[config.mk]
export PLATFORM = asap7
export DESIGN_NAME = seq_counter
export DESIGN_NICKNAME = d
export VERILOG_FILES = /design/src/rtl/seq_counter.sv
export SDC_FILE = /design/constraint.sdc
export NUM_CORES = 1
export LEC_CHECK = 0
export BUFFER_PORTS_ARGS = -buffer_cell BUFx3_ASAP7_75t_R
export CORE_AREA = 1 1 5.1 5.3
export CORNER = BC
export CTS_BUF_LIST = BUFx8_ASAP7_75t_R
export CTS_CLUSTER_DIAMETER = 8
export DETAILED_ROUTE_END_ITERATION = 7
export DIE_AREA = 0 0 6.1 6.3
export GPL_TIMING_DRIVEN = 0
export HOLD_SLACK_MARGIN = 6.0
export PLACE_DENSITY = 0.63
export SETUP_SLACK_MARGIN = 15.0
export SLEW_MARGIN = 40
export SYNTH_ARGS = -nofsm -noshare
export SYNTH_HDL_FRONTEND = slang
export SYNTH_SLANG_ARGS = --single-unit
export TNS_END_PERCENT = 10
[constraint.sdc]
# times in ps, capacitances in fF
create_clock -name clock -period 400 [get_ports clock]
set_input_delay 20 -clock clock [delete_from_list [all_inputs] [get_ports clock]]
set_output_delay 20 -clock clock [all_outputs]
set_load 3 [all_outputs]
[src/rtl/seq_counter.sv]
// seq_counter: parametrised sequencing counter for iterative datapath units
// (multiplier, divider, ...). Counts clock cycles from a start request until
// either the terminal count LAST is reached or an explicit stop arrives.
//
// Parameters:
//   WIDTH     counter width in bits (2..16)
//   LAST      terminal count, 1 <= LAST <= 2^WIDTH-1
//   AUTO_STOP 1: stop at LAST and pulse done; 0: wrap to 0, pulse wrap, keep running
//
// Ports:
//   clock    in   rising-edge clock
//   clr      in   asynchronous active-high reset
//   start    in   request a run (ignored while running)
//   stop     in   abort a run; dominates start and hold
//   hold     in   freeze the count while running (only with SEQ_COUNTER_HOLD_EN)
//   count    out  current step number
//   running  out  high while counting
//   done     out  one-cycle pulse on reaching LAST (AUTO_STOP=1)
//   wrap     out  one-cycle pulse on LAST->0 (AUTO_STOP=0)
//
// Optional feature macro: SEQ_COUNTER_HOLD_EN adds the hold input.
// All outputs come straight from registers; there is no input-to-output
// combinational path.

module seq_counter #(
  parameter int unsigned WIDTH     = 5,
  parameter int unsigned LAST      = 31,
  parameter int unsigned AUTO_STOP = 1
) (
  input  logic             clock,
  input  logic             clr,
  input  logic             start,
  input  logic             stop,
`ifdef SEQ_COUNTER_HOLD_EN
  input  logic             hold,
`endif
  output logic [WIDTH-1:0] count,
  output logic             running,
  output logic             done,
  output logic             wrap
);

  // Elaboration-time parameter sanity checks.
  if (WIDTH < 2 || WIDTH > 16) begin : g_bad_width
    $error("seq_counter: WIDTH must be in 2..16");
  end
  if (LAST < 1 || LAST > ((32'd1 << WIDTH) - 32'd1)) begin : g_bad_last
    $error("seq_counter: LAST must be in 1..2^WIDTH-1");
  end

  localparam logic [WIDTH-1:0] LastW = LAST[WIDTH-1:0];

  typedef enum logic [0:0] {
    StIdle = 1'b0,
    StRun  = 1'b1
  } state_e;

  state_e           state_q, state_d;
  logic [WIDTH-1:0] count_q, count_d;
  logic             done_q, done_d;
  logic             wrap_q, wrap_d;
  logic             hold_w;

`ifdef SEQ_COUNTER_HOLD_EN
  assign hold_w = hold;
`else
  assign hold_w = 1'b0;
`endif

  // Next-state logic. Pulses default to 0 so done/wrap self-clear after one
  // cycle in every path, including while held.
  always_comb begin
    state_d = state_q;
    count_d = count_q;
    done_d  = 1'b0;
    wrap_d  = 1'b0;

    unique case (state_q)
      StIdle: begin
        // stop dominates start; hold has no effect here.
        if (start && !stop) begin
          state_d = StRun;
          count_d = '0;
        end
      end

      StRun: begin
        if (stop) begin
          // Abort: count holds, no terminal pulse even at LAST.
          state_d = StIdle;
        end else if (hold_w) begin
          // Frozen: terminal check suspended, nothing advances.
          state_d = StRun;
        end else if (count_q != LastW) begin
          count_d = count_q + 1'b1;
        end else if (AUTO_STOP != 0) begin
          state_d = StIdle;
          done_d  = 1'b1;
        end else begin
          count_d = '0;
          wrap_d  = 1'b1;
        end
      end

      default: begin
        state_d = StIdle;
      end
    endcase
  end

  always_ff @(posedge clock or posedge clr) begin
    if (clr) begin
      state_q <= StIdle;
      count_q <= '0;
      done_q  <= 1'b0;
      wrap_q  <= 1'b0;
    end else begin
      state_q <= state_d;
      count_q <= count_d;
      done_q  <= done_d;
      wrap_q  <= wrap_d;
    end
  end

  assign count   = count_q;
  assign running = (state_q == StRun);
  assign done    = done_q;
  assign wrap    = wrap_q;

endmodule
=== After elaboration in Yosys (flattened, before gate mapping) ===
Index checks and enable logic that the tools add are counted.

* Eq/ne operators: 4
* Bitwise logic cells: 1
* Add/sub/neg operators: 1
* Reduce and logical (&&, ||, !) cells: 3
* Mux-type cells: 11

{| class="wikitable"
|+ Operator list
! cell !! count
|-
| 2-to-1 mux 5 bit || 3
|-
| case mux 5 bit (2 select lines) || 1
|-
| 2-to-1 mux 1 bit || 6
|-
| adder 5 x 1 -> 5 bit (second input constant) || 1
|-
| != test 5 bit (second input constant) || 1
|-
| != test 2 bit (second input constant) || 2
|-
| AND reduction 3 bit || 1
|-
| != test 2 x 1 -> 1 bit (second input constant) || 1
|-
| case mux 1 bit (2 select lines) || 1
|-
| logical AND 1 bit || 1
|-
| zero test 1 bit || 1
|-
| NOT 1 bit || 1
|}

* Register bits after elaboration: 7
* Output and inout port bits: 8
* Logic and storage cells: 23

=== Longest topological paths before layout ===
Gate-level depths: netlist (run 1).

* Word-level depth: 4
* Mapped depth: 6
* Mapped depth without buffers: 4

=== Worst setup path after synthesis (run 1) ===
OpenSTA, ideal clock, no wires.

* Path kind: register to register
* From: register state_q, in the netlist running
* To: register count_q[2], in the netlist count[2]
* Data required time: 384.6 ps
* Arrival: 162.3 ps
* Library setup time: 15.4 ps
* Path slack: 222.3 ps
* Buffers on the path: 2
* Cell stages (with the launch flop): 7
* Period minus slack after synthesis: 177.7 ps
* Cells stage by stage: DFFASRHQNx1 -> BUFx6f -> OR4x1 -> OR3x2 -> OA211x2 -> BUFx6f -> OAI22x1

* Cells in the longest elaborated chain, start to end: 3
* Elaborated cells between the ends (all ways): 6

{| class="wikitable"
|+ RTL lines
! element !! RTL line !! RTL
|-
| from (decl) || 58 || <nowiki>state_e state_q, state_d;</nowiki>
|-
| from (signal assigned) || 113 || <nowiki>state_q <= StIdle;</nowiki>
|-
| from (signal assigned) || 118 || <nowiki>state_q <= state_d;</nowiki>
|-
| NOT 1 bit || - ||
|-
| != test 2 bit (no line) || - ||
|-
| AND reduction 3 bit (no line) || - ||
|-
| to (signal assigned) || 119 || <nowiki>count_q <= count_d;</nowiki>
|-
| to (decl) || 59 || <nowiki>logic [WIDTH-1:0] count_q, count_d;</nowiki>
|}

Parallel ways exist; a longest one is shown, timed or not.
A chain may end at the register's enable or synchronous reset.

=== Worst setup path after layout (run 1) ===
* From: register count_q[3], in the netlist count[3]
* To: register count_q[2], in the netlist count[2]

* Cells in the longest elaborated chain, start to end: 3

{| class="wikitable"
|+ RTL lines
! element !! RTL line !! RTL
|-
| != test 5 bit || 94 || <nowiki>end else if (count_q != LastW) begin</nowiki>
|-
| != test 2 x 1 -> 1 bit (no line) || - ||
|-
| AND reduction 3 bit (no line) || - ||
|}

No other way between the ends.

==> impl_metrics.ini, run 1 <==
[run_status]
status = completed

[sta]
setup_viol = 0
drv_slew = 0
max_freq_ghz = 5.44
period_needed_ps = 184
clock_skew_ps = 0.520
tns_ps = 0
hold_viol = 0
fin_crit_sh_pct = 46.0
worstMarginPinSlew_ps = 44.2
rsz0062_at_grt = no
max-slew-margin-rel_pct = 86.2
fin_ws_ps = 216

[hold_path]
holdCritPathClass = input pin to async pin

[clocking]
cts_tree = built
clock_latency_ps = 31
cts_resized = 0
cts_buffers = 3
cts_sinks = 7
cts_max_level = 1
clock-root-buffer = BUFx8
ctsLongestPathBuffers = 2
clk_pin_slew_worst_paths_ps = 8

[detailed_routing]
viasPerCell = 4.58
drc_errors = 0
drt-initial-drc-count = 1
wl_per_cell_um = 1.05
first_pass_iters = 3
num_vias = 440
route.antenna.remaining_nets = 0
wirelength_um = 101

[power_and_ir_drop]
power_uw = 122
p_per_area_mw_per_mm2 = 14000
p_leak_nw = 4.12
ir_drop_uv = 3640

[global_routing]
grt_pass1_wl_um = 180
first_global_vias = 454
grt_usage_pct = 3.93
grt_max_degree = 8
grt.overflow.total = 0

[synthesis]
synth-warning-count = 1
synth_top_area_cell = DFFASRHQNx1
ys_seq_area_share_pct = 44.4
synth_cell_types = 16
synth_seq_cells = 7
ys_top_cells_by_area = DFFASRHQNx1, AOI21x1, BUFx6f, OR4x1, INVx1
syn_avg_cell_area_um2 = 0.136
syn-cell-area_um2 = 5.98
synth_top_area_share_pct = 44.4
synthCells = 44

[die]
die_height_um = 6.30
dieArea_um2 = 38.4
initial_core_util_pct = 36.4
rows = 15
io_pins = 12
coreArea_um2 = 16.4
die_w_um = 6.10

[placement]
place.gp.congestion = 0.478
hpwl_um = 80.2
dp_slack_ps = 218
place_inst = 90
io_buffers = 10

[layout]
post-route-util_pct = 53.1
ff_latch_area_um2 = 2.65
drive_gt1_share_pct = 37.9
nets = 71
num_antenna_cells = 0
area_growth_pct = 45.6
n_fill_cell = 92
multi_input_area_um2 = 2.33
post_layout_nonfiller_instances = 96

[critical_path]
end_kind = register
crit_arrival_ps = 201
critical_path_class = register to register
critPathMaxFanout = 6
critPathRequiredTime_ps = 417
reg2regPathDepth = 5
cp-start-kind = register

[job]
cap_violations = 0
cells in the final DEF (no fill, tap or decap), types with 2 or more instances in the layout:
| master | synthesis | layout |
|---|---|---|
| BUFx8 | 0 | 3 |
| NOR2x1 | 3 | 3 |
| OAI22x1 | 2 | 2 |
| DFFASRHQNx1 | 7 | 7 |
| BUFx3 | 0 | 10 |
| INVx1 | 9 | 10 |
| OA211x2 | 2 | 2 |
| AOI21x1 | 4 | 4 |
| BUFx6f | 3 | 3 |
| TIEHIx1 | 1 | 7 |
| OA21x2 | 3 | 3 |
| BUFx2 | 1 | 3 |
| OR4x1 | 4 | 4 |
critical path, cell delays in order, from the launching register on:
cell and delay, ps:
DFFASRHQNx1 56, OR4x1 30, OR3x2 29, OA211x2 30
BUFx6f 15, OAI22x1 8
per-layer routing:
metal	wire (um)	vias to the layer above	share of wire [%]	track usage, %
M7	0	-	0	0
M6	0	0	0	0
M5	5	0	5.0	2.94
M4	12	8	12	2.41
M3	45	24	45	6.75
M2	38	230	38	7.56
M1	-	178	-	-
per-stage QoR:
step	hold slack, ps	cell area, um2
detailed placement	27.6	7.99
global placement	27.5	7.99
CTS	8.48	8.70
global route	9.62	8.70
finish	7.77	8.70
floorplan	15.7	6.24
flip-flops by register name, summed over array words and instances (netlist names):
signal and count:
running 1, done 1, count 5
final timing paths:
kind,start,end,slack [ps]
worst max-delay path,count[3]$_DFFE_PP0P_,count[2]$_DFFE_PP0P_,216
worst min register to register,count[2]$_DFFE_PP0P_,count[2]$_DFFE_PP0P_,46
worst min-delay path,clr,running$_DFF_PP0_,8
worst max register to register,count[3]$_DFFE_PP0P_,count[2]$_DFFE_PP0P_,216
max in group asynchronous,clr,count[0]$_DFFE_PP0P_,383
min in group clock,start,count[4]$_DFFE_PP0P_,9
where the power goes:
group	switching (mW)	internal [mW]	total, mW	leakage [nW]
sequential	0.00663	0.0267	0.0333	0.746
combinational	0.0219	0.0216	0.0435	2.90
clock	0.0111	0.0343	0.0454	0.473
total	0.0396	0.0826	0.122	4.12
kinds of logic after synthesis:
kind of cell           synth area share [%]
AO/OA/AOI/OAI                          23.2
buffers and inverters                  15.1
flip-flops                             44.4
other                                  1.46
AND/OR/NAND/NOR                        15.9
final cells by class:
cell class | instances | area share, %
Tie cell | 8 | 4.02
Timing Repair Buffer | 12 | 11.7
Inverter | 9 | 4.52
Multi-Input combinational cell | 22 | 26.8
Tap cell | 30 | 10.1
Sequential cell | 7 | 30.5
Clock buffer | 3 | 6.03
Buffer | 4 | 5.86
Clock inverter | 1 | 0.503
repair_timing:
action / CTS / global route
endpoints found under the setup margin: 0 / 0
setup buffers: 0 / 0
endpoints found under the hold margin: 8 / 0
hold buffers: 2 / 0
cells in the mapped netlist (all sizes together):
| cell type | count |
|---|---|
| INV | 9 |
| DFFASRHQN | 7 |
| AOI21 | 4 |
| BUF | 4 |
| OR4 | 4 |
| NOR2 | 3 |
| OA21 | 3 |
| OA211 | 2 |
| OAI22 | 2 |
| OR3 | 2 |
| AO21 | 1 |
| NAND2 | 1 |
| TIEHI | 1 |
| TIELO | 1 |
No activity file was read; power rests on OpenSTA's default activity.
==> inputs of run 2 (changes only) <==
Settings changed: ABC_AREA set to 1, PLACE_DENSITY 0.63 to 0.64.
Clock period 400 ps to 170 ps, I/O delays scaled along.
==> impl_metrics.ini, run 2 <==
[detailed_routing]
drc_errors = 0
drt-initial-drc-count = 17
route.antenna.remaining_nets = 0
viasPerCell = 4.37
num_vias = 450
first_pass_iters = 2
wl_per_cell_um = 0.913
wirelength_um = 94

[sta]
fin_crit_sh_pct = 87.1
rsz0062_at_grt = no
setup_viol = 0
max-slew-margin-rel_pct = 85.9
fin_ws_ps = 21.9
period_needed_ps = 148
clock_skew_ps = 0.736
hold_viol = 0
drv_slew = 0
tns_ps = 0
max_freq_ghz = 6.75
worstMarginPinSlew_ps = 45.1

[synthesis]
yosys.area_share.simple_pct = 20.7
synthFlopType = DFFASRHQNx1
synth_top_area_cell = DFFASRHQNx1
ys_seq_area_share_pct = 42.4
yosysMostFrequentCell = INVx1
ys_top_cells_by_area = DFFASRHQNx1, OAI21x1, NAND2x1, INVx1, AOI21x1
synth_cell_types = 17
syn-cell-area_um2 = 6.26
synth-adder-area-share_pct = 0
synth-compound-area-share_pct = 23.3
async_flop_share_pct = 100
synth_comb_area_leader = compound AO/OA/AOI/OAI gates
synth-warning-count = 1
synth_seq_cells = 7
synthXorXnorAreaFrac_pct = 0
synthCells = 47
syn_avg_cell_area_um2 = 0.133
synth_top_area_share_pct = 42.4
synth_commonest_cells = INVx1, DFFASRHQNx1, NAND2x1, OAI21x1

[clocking]
clock_latency_ps = 31
cts_buffers = 3
cts_resized = 0
cts_max_level = 1
clock-root-buffer = BUFx8
cts_sinks = 7
cts_tree = built
ctsLongestPathBuffers = 2
clk_pin_slew_worst_paths_ps = 8

[power_and_ir_drop]
ir_drop_uv = 6080
p_leak_nw = 4.53
p_per_area_mw_per_mm2 = 20600

[die]
rows = 15
die_height_um = 6.30
initial_core_util_pct = 38.1
coreArea_um2 = 16.4
dieArea_um2 = 38.4
die_w_um = 6.10
io_pins = 12

[layout]
n_fill_cell = 95
final_cell_mix = INVx1, BUFx3, NAND2x1, DFFASRHQNx1, TIEHIx1
num_antenna_cells = 0
nets = 78
area_growth_pct = 49.4
largest_reg_flops = 5
post-route-util_pct = 57.0
drive_gt1_share_pct = 35.6

[global_routing]
grt_usage_pct = 3.57
grt_pass1_wl_um = 167
first_global_vias = 421
grt.overflow.total = 0
grt_max_degree = 10

[job]
cap_violations = 0

[critical_path]
critical_path_class = register to register
critPathRequiredTime_ps = 197
critPathMaxFanout = 9
cp-start-kind = register
end_kind = register
crit_arrival_ps = 175

[run_status]
status = completed

[placement]
place.gp.congestion = 0.473
dp_slack_ps = 12.1
io_buffers = 10
hpwl_um = 73.9

[hold_path]
holdCritPathClass = input pin to async pin
[run 2: changes by cell type in the layout (fill, tap and decap cells not counted), moves of 2 or more]
cell / delta
AO21x1: +2
NOR2x1: -2
OAI22x1: -2
BUFx2: +3
NAND2x2: +2
NAND2x1: +6
OA211x2: -2
OAI21x1: +6
OR4x1: -4
OA21x2: -3
[run 2: worst max-delay path, stage by stage, from the launching register on]
cell and delay (ps):
DFFASRHQNx1 53, NOR2x2 22, NAND2x2 17, OAI21x1 9, BUFx6f 18, NAND2x1 11, OAI21x1 9
[run 2: report_power, final]
part	switching (mW)	leakage [nW]	internal (mW)
clock network	0.0267	0.473	0.0808
registers	0.00427	0.723	0.0425
logic	0.0226	3.33	0.0160
total	0.0536	4.53	0.139
[run 2: cells by family after synthesis]
family	after synthesis
AO/OA/AOI/OAI	13
flip-flops	7
other	2
buffers and inverters	13
AND/OR/NAND/NOR	12
[run 2: worst paths after layout]
check | from | end | slack [ps] | cells past startpoint
worst max-delay path | count[0]$_DFFE_PP0P_ | count[1]$_DFFE_PP0P_ | 22 | 6
worst min-delay path | clr | count[1]$_DFFE_PP0P_ | 9 | 4
worst max register to register | count[0]$_DFFE_PP0P_ | count[1]$_DFFE_PP0P_ | 22 | 6
worst min register to register | count[4]$_DFFE_PP0P_ | count[4]$_DFFE_PP0P_ | 39 | 1
max in group asynchronous | clr | count[4]$_DFFE_PP0P_ | 152 | 4
min in group clock | stop | count[4]$_DFFE_PP0P_ | 9 | 4
[run 2: area by class of cell]
type                       instances  area (um2)  share of cell area [%]
clock inverter                     1      0.0437                   0.468
sequential                         7        2.65                    28.4
clock buffer                       3       0.525                    5.62
buffer                             2       0.219                    2.34
timing repair buffer              16        1.39                    14.8
tap                               30       0.875                    9.36
tie                                8       0.350                    3.74
inverter                          11       0.539                    5.77
multi-input combinational         25        2.76                    29.5
[run 2: what timing repair did]
item | CTS | global route
hold buffers | 5 | 0
endpoints found under the hold margin | 9 | 0
setup endpoints to repair | 4 | 0
setup buffers | 1 | 0
[run 2: stage by stage]
stage / instances / total power [mW] / cell area (um2) / hold WS (ps)
after floorplan: 53 / 0.0728 / 6.52 / 5.87
after global placement: 93 / 0.0818 / 8.27 / 16.1
after detailed placement: 93 / 0.0817 / 8.27 / 16.3
after CTS: 103 / 0.194 / 9.35 / 8.20
after global routing: 103 / 0.199 / 9.35 / 9.96
final: 103 / 0.193 / 9.35 / 8.89
[run 2: routing by layer]
metal	global-route usage, %	wire, um
M7	0	0
M3	6.43	43
M5	1.41	3
M6	0	0
M4	2.98	9
M2	6.95	37
==> inputs of run 3 (changes only) <==
Settings changed: CTS_BUF_LIST BUFx8_ASAP7_75t_R to BUFx16f_ASAP7_75t_R, SLEW_MARGIN 40 to 25.
==> impl_metrics.ini, run 3 (synthesis results as in run 2) <==
[run_status]
status = completed

[layout]
largest_reg_flops = 5
nets = 77
num_antenna_cells = 0
post_layout_nonfiller_instances = 102
ff_latch_area_um2 = 2.65
drive_gt1_share_pct = 34.7
final_cell_mix = INVx1, BUFx3, NAND2x1, DFFASRHQNx1, TIEHIx1
multi_input_area_um2 = 2.76
n_fill_cell = 100
area_growth_pct = 55.2

[detailed_routing]
num_vias = 446
wl_m2_um = 39
route.m4.wl_um = 9
drc_errors = 0
first_pass_iters = 2
route.antenna.remaining_nets = 0
drt-initial-drc-count = 12
viasPerCell = 4.37
wirelength_um = 98
wl_per_cell_um = 0.961
m3_length_um = 44

[clocking]
cts_tree = built
clk_pin_slew_worst_paths_ps = 6
clock_latency_ps = 27
clock-root-buffer = BUFx16f
cts_max_level = 1
cts_buffers = 3
ctsLongestPathBuffers = 2
cts_sinks = 7

[sta]
rsz0062_at_grt = no
fin_crit_sh_pct = 87.3
hold_viol = 0
drv_slew = 0
max_freq_ghz = 6.73
period_needed_ps = 148
max-slew-margin-rel_pct = 86.4
worstMarginPinSlew_ps = 43.5
tns_ps = 0
setup_viol = 0
clock_skew_ps = 1.18

[global_routing]
grt_usage_pct = 3.72
grt_max_degree = 10
grt_pass1_wl_um = 173
grt.overflow.total = 0
first_global_vias = 429

[power_and_ir_drop]
power_uw = 285
p_leak_nw = 5.01
p_per_area_mw_per_mm2 = 29400
ir_drop_uv = 9610

[critical_path]
cp-start-kind = register
critPathRequiredTime_ps = 192
critical_path_class = register to register
critPathMaxFanout = 9
crit_arrival_ps = 170
end_kind = register
rrSetupSlack_ps = 22

[placement]
place.gp.congestion = 0.473
hpwl_um = 73.9
io_buffers = 10
place_inst = 93

[job]
cap_violations = 0

[die]
rows = 15
die_w_um = 6.10
io_pins = 12
die_height_um = 6.30
dieArea_um2 = 38.4
initial_core_util_pct = 38.1
coreArea_um2 = 16.4

[hold_path]
holdCritPathClass = input pin to register
run 3: changes by cell type in the layout (fill, tap and decap cells not counted):
cell / previous run / this run
BUFx2: 6 / 5
BUFx8: 3 / 0
BUFx16f: 0 / 3
run 3: repair_timing:
item | 4_1_cts | 5_1_grt
setup buffers | 1 | 0
hold endpoints to repair | 9 | 0
hold buffers | 4 | 0
setup endpoints to repair | 4 | 0
resized for setup | 0 | 0
run 3: per-layer routing:
layer / vias up / share of wire [%] / track usage, %
M7: - / 0 / 0
M6: 0 / 0 / 0
M5: 0 / 5.1 / 2.07
M4: 9 / 9.2 / 2.64
M3: 14 / 45 / 6.51
M2: 241 / 40 / 7.37
M1: 182 / - / -
run 3: final timing paths:
| kind | from | endpoint | depth (start not counted) |
|---|---|---|---|
| hold / removal | start | count[4]$_DFFE_PP0P_ | 4 |
| setup / recovery | count[0]$_DFFE_PP0P_ | count[1]$_DFFE_PP0P_ | 6 |
| min in group asynchronous | clr | count[1]$_DFFE_PP0P_ | 4 |
| max in group asynchronous | clr | count[4]$_DFFE_PP0P_ | 4 |
| hold reg to reg | count[4]$_DFFE_PP0P_ | count[4]$_DFFE_PP0P_ | 1 |
| setup reg to reg | count[0]$_DFFE_PP0P_ | count[1]$_DFFE_PP0P_ | 6 |
run 3: area by class of cell:
type	instances	area share, %
Multi-Input combinational cell	25	28.4
Buffer	2	2.25
Timing Repair Buffer	15	13.5
Clock buffer	3	9.91
Tie cell	8	3.60
Clock inverter	1	0.450
Tap cell	30	9.01
Inverter	11	5.56
Sequential cell	7	27.3
run 3: power by group:
| part | internal (mW) | total [mW] | switching, mW |
|---|---|---|---|
| registers | 0.0427 | 0.0470 | 0.00426 |
| logic | 0.0156 | 0.0380 | 0.0224 |
| clock network | 0.161 | 0.200 | 0.0388 |
| total | 0.220 | 0.285 | 0.0654 |
run 3: worst max-delay path, stage by stage, from the launching register on:
cell and delay, ps:
DFFASRHQNx1 52, NOR2x2 22, NAND2x2 18, OAI21x1 10
BUFx6f 18, NAND2x1 11, OAI21x1 9
run 3: per-stage QoR:
step	area [um2]	hold WS [ps]	util (%)	setup WS, ps
2_1_floorplan	6.52	5.87	-	20.3
3_3_place_gp	8.27	16.1	50.4	12.3
3_5_place_dp	8.27	16.3	50.4	12.1
4_1_cts	9.71	9.97	59.2	22.4
5_1_grt	9.71	11.2	59.2	15.0
6_report	9.71	9.72	59.2	21.5
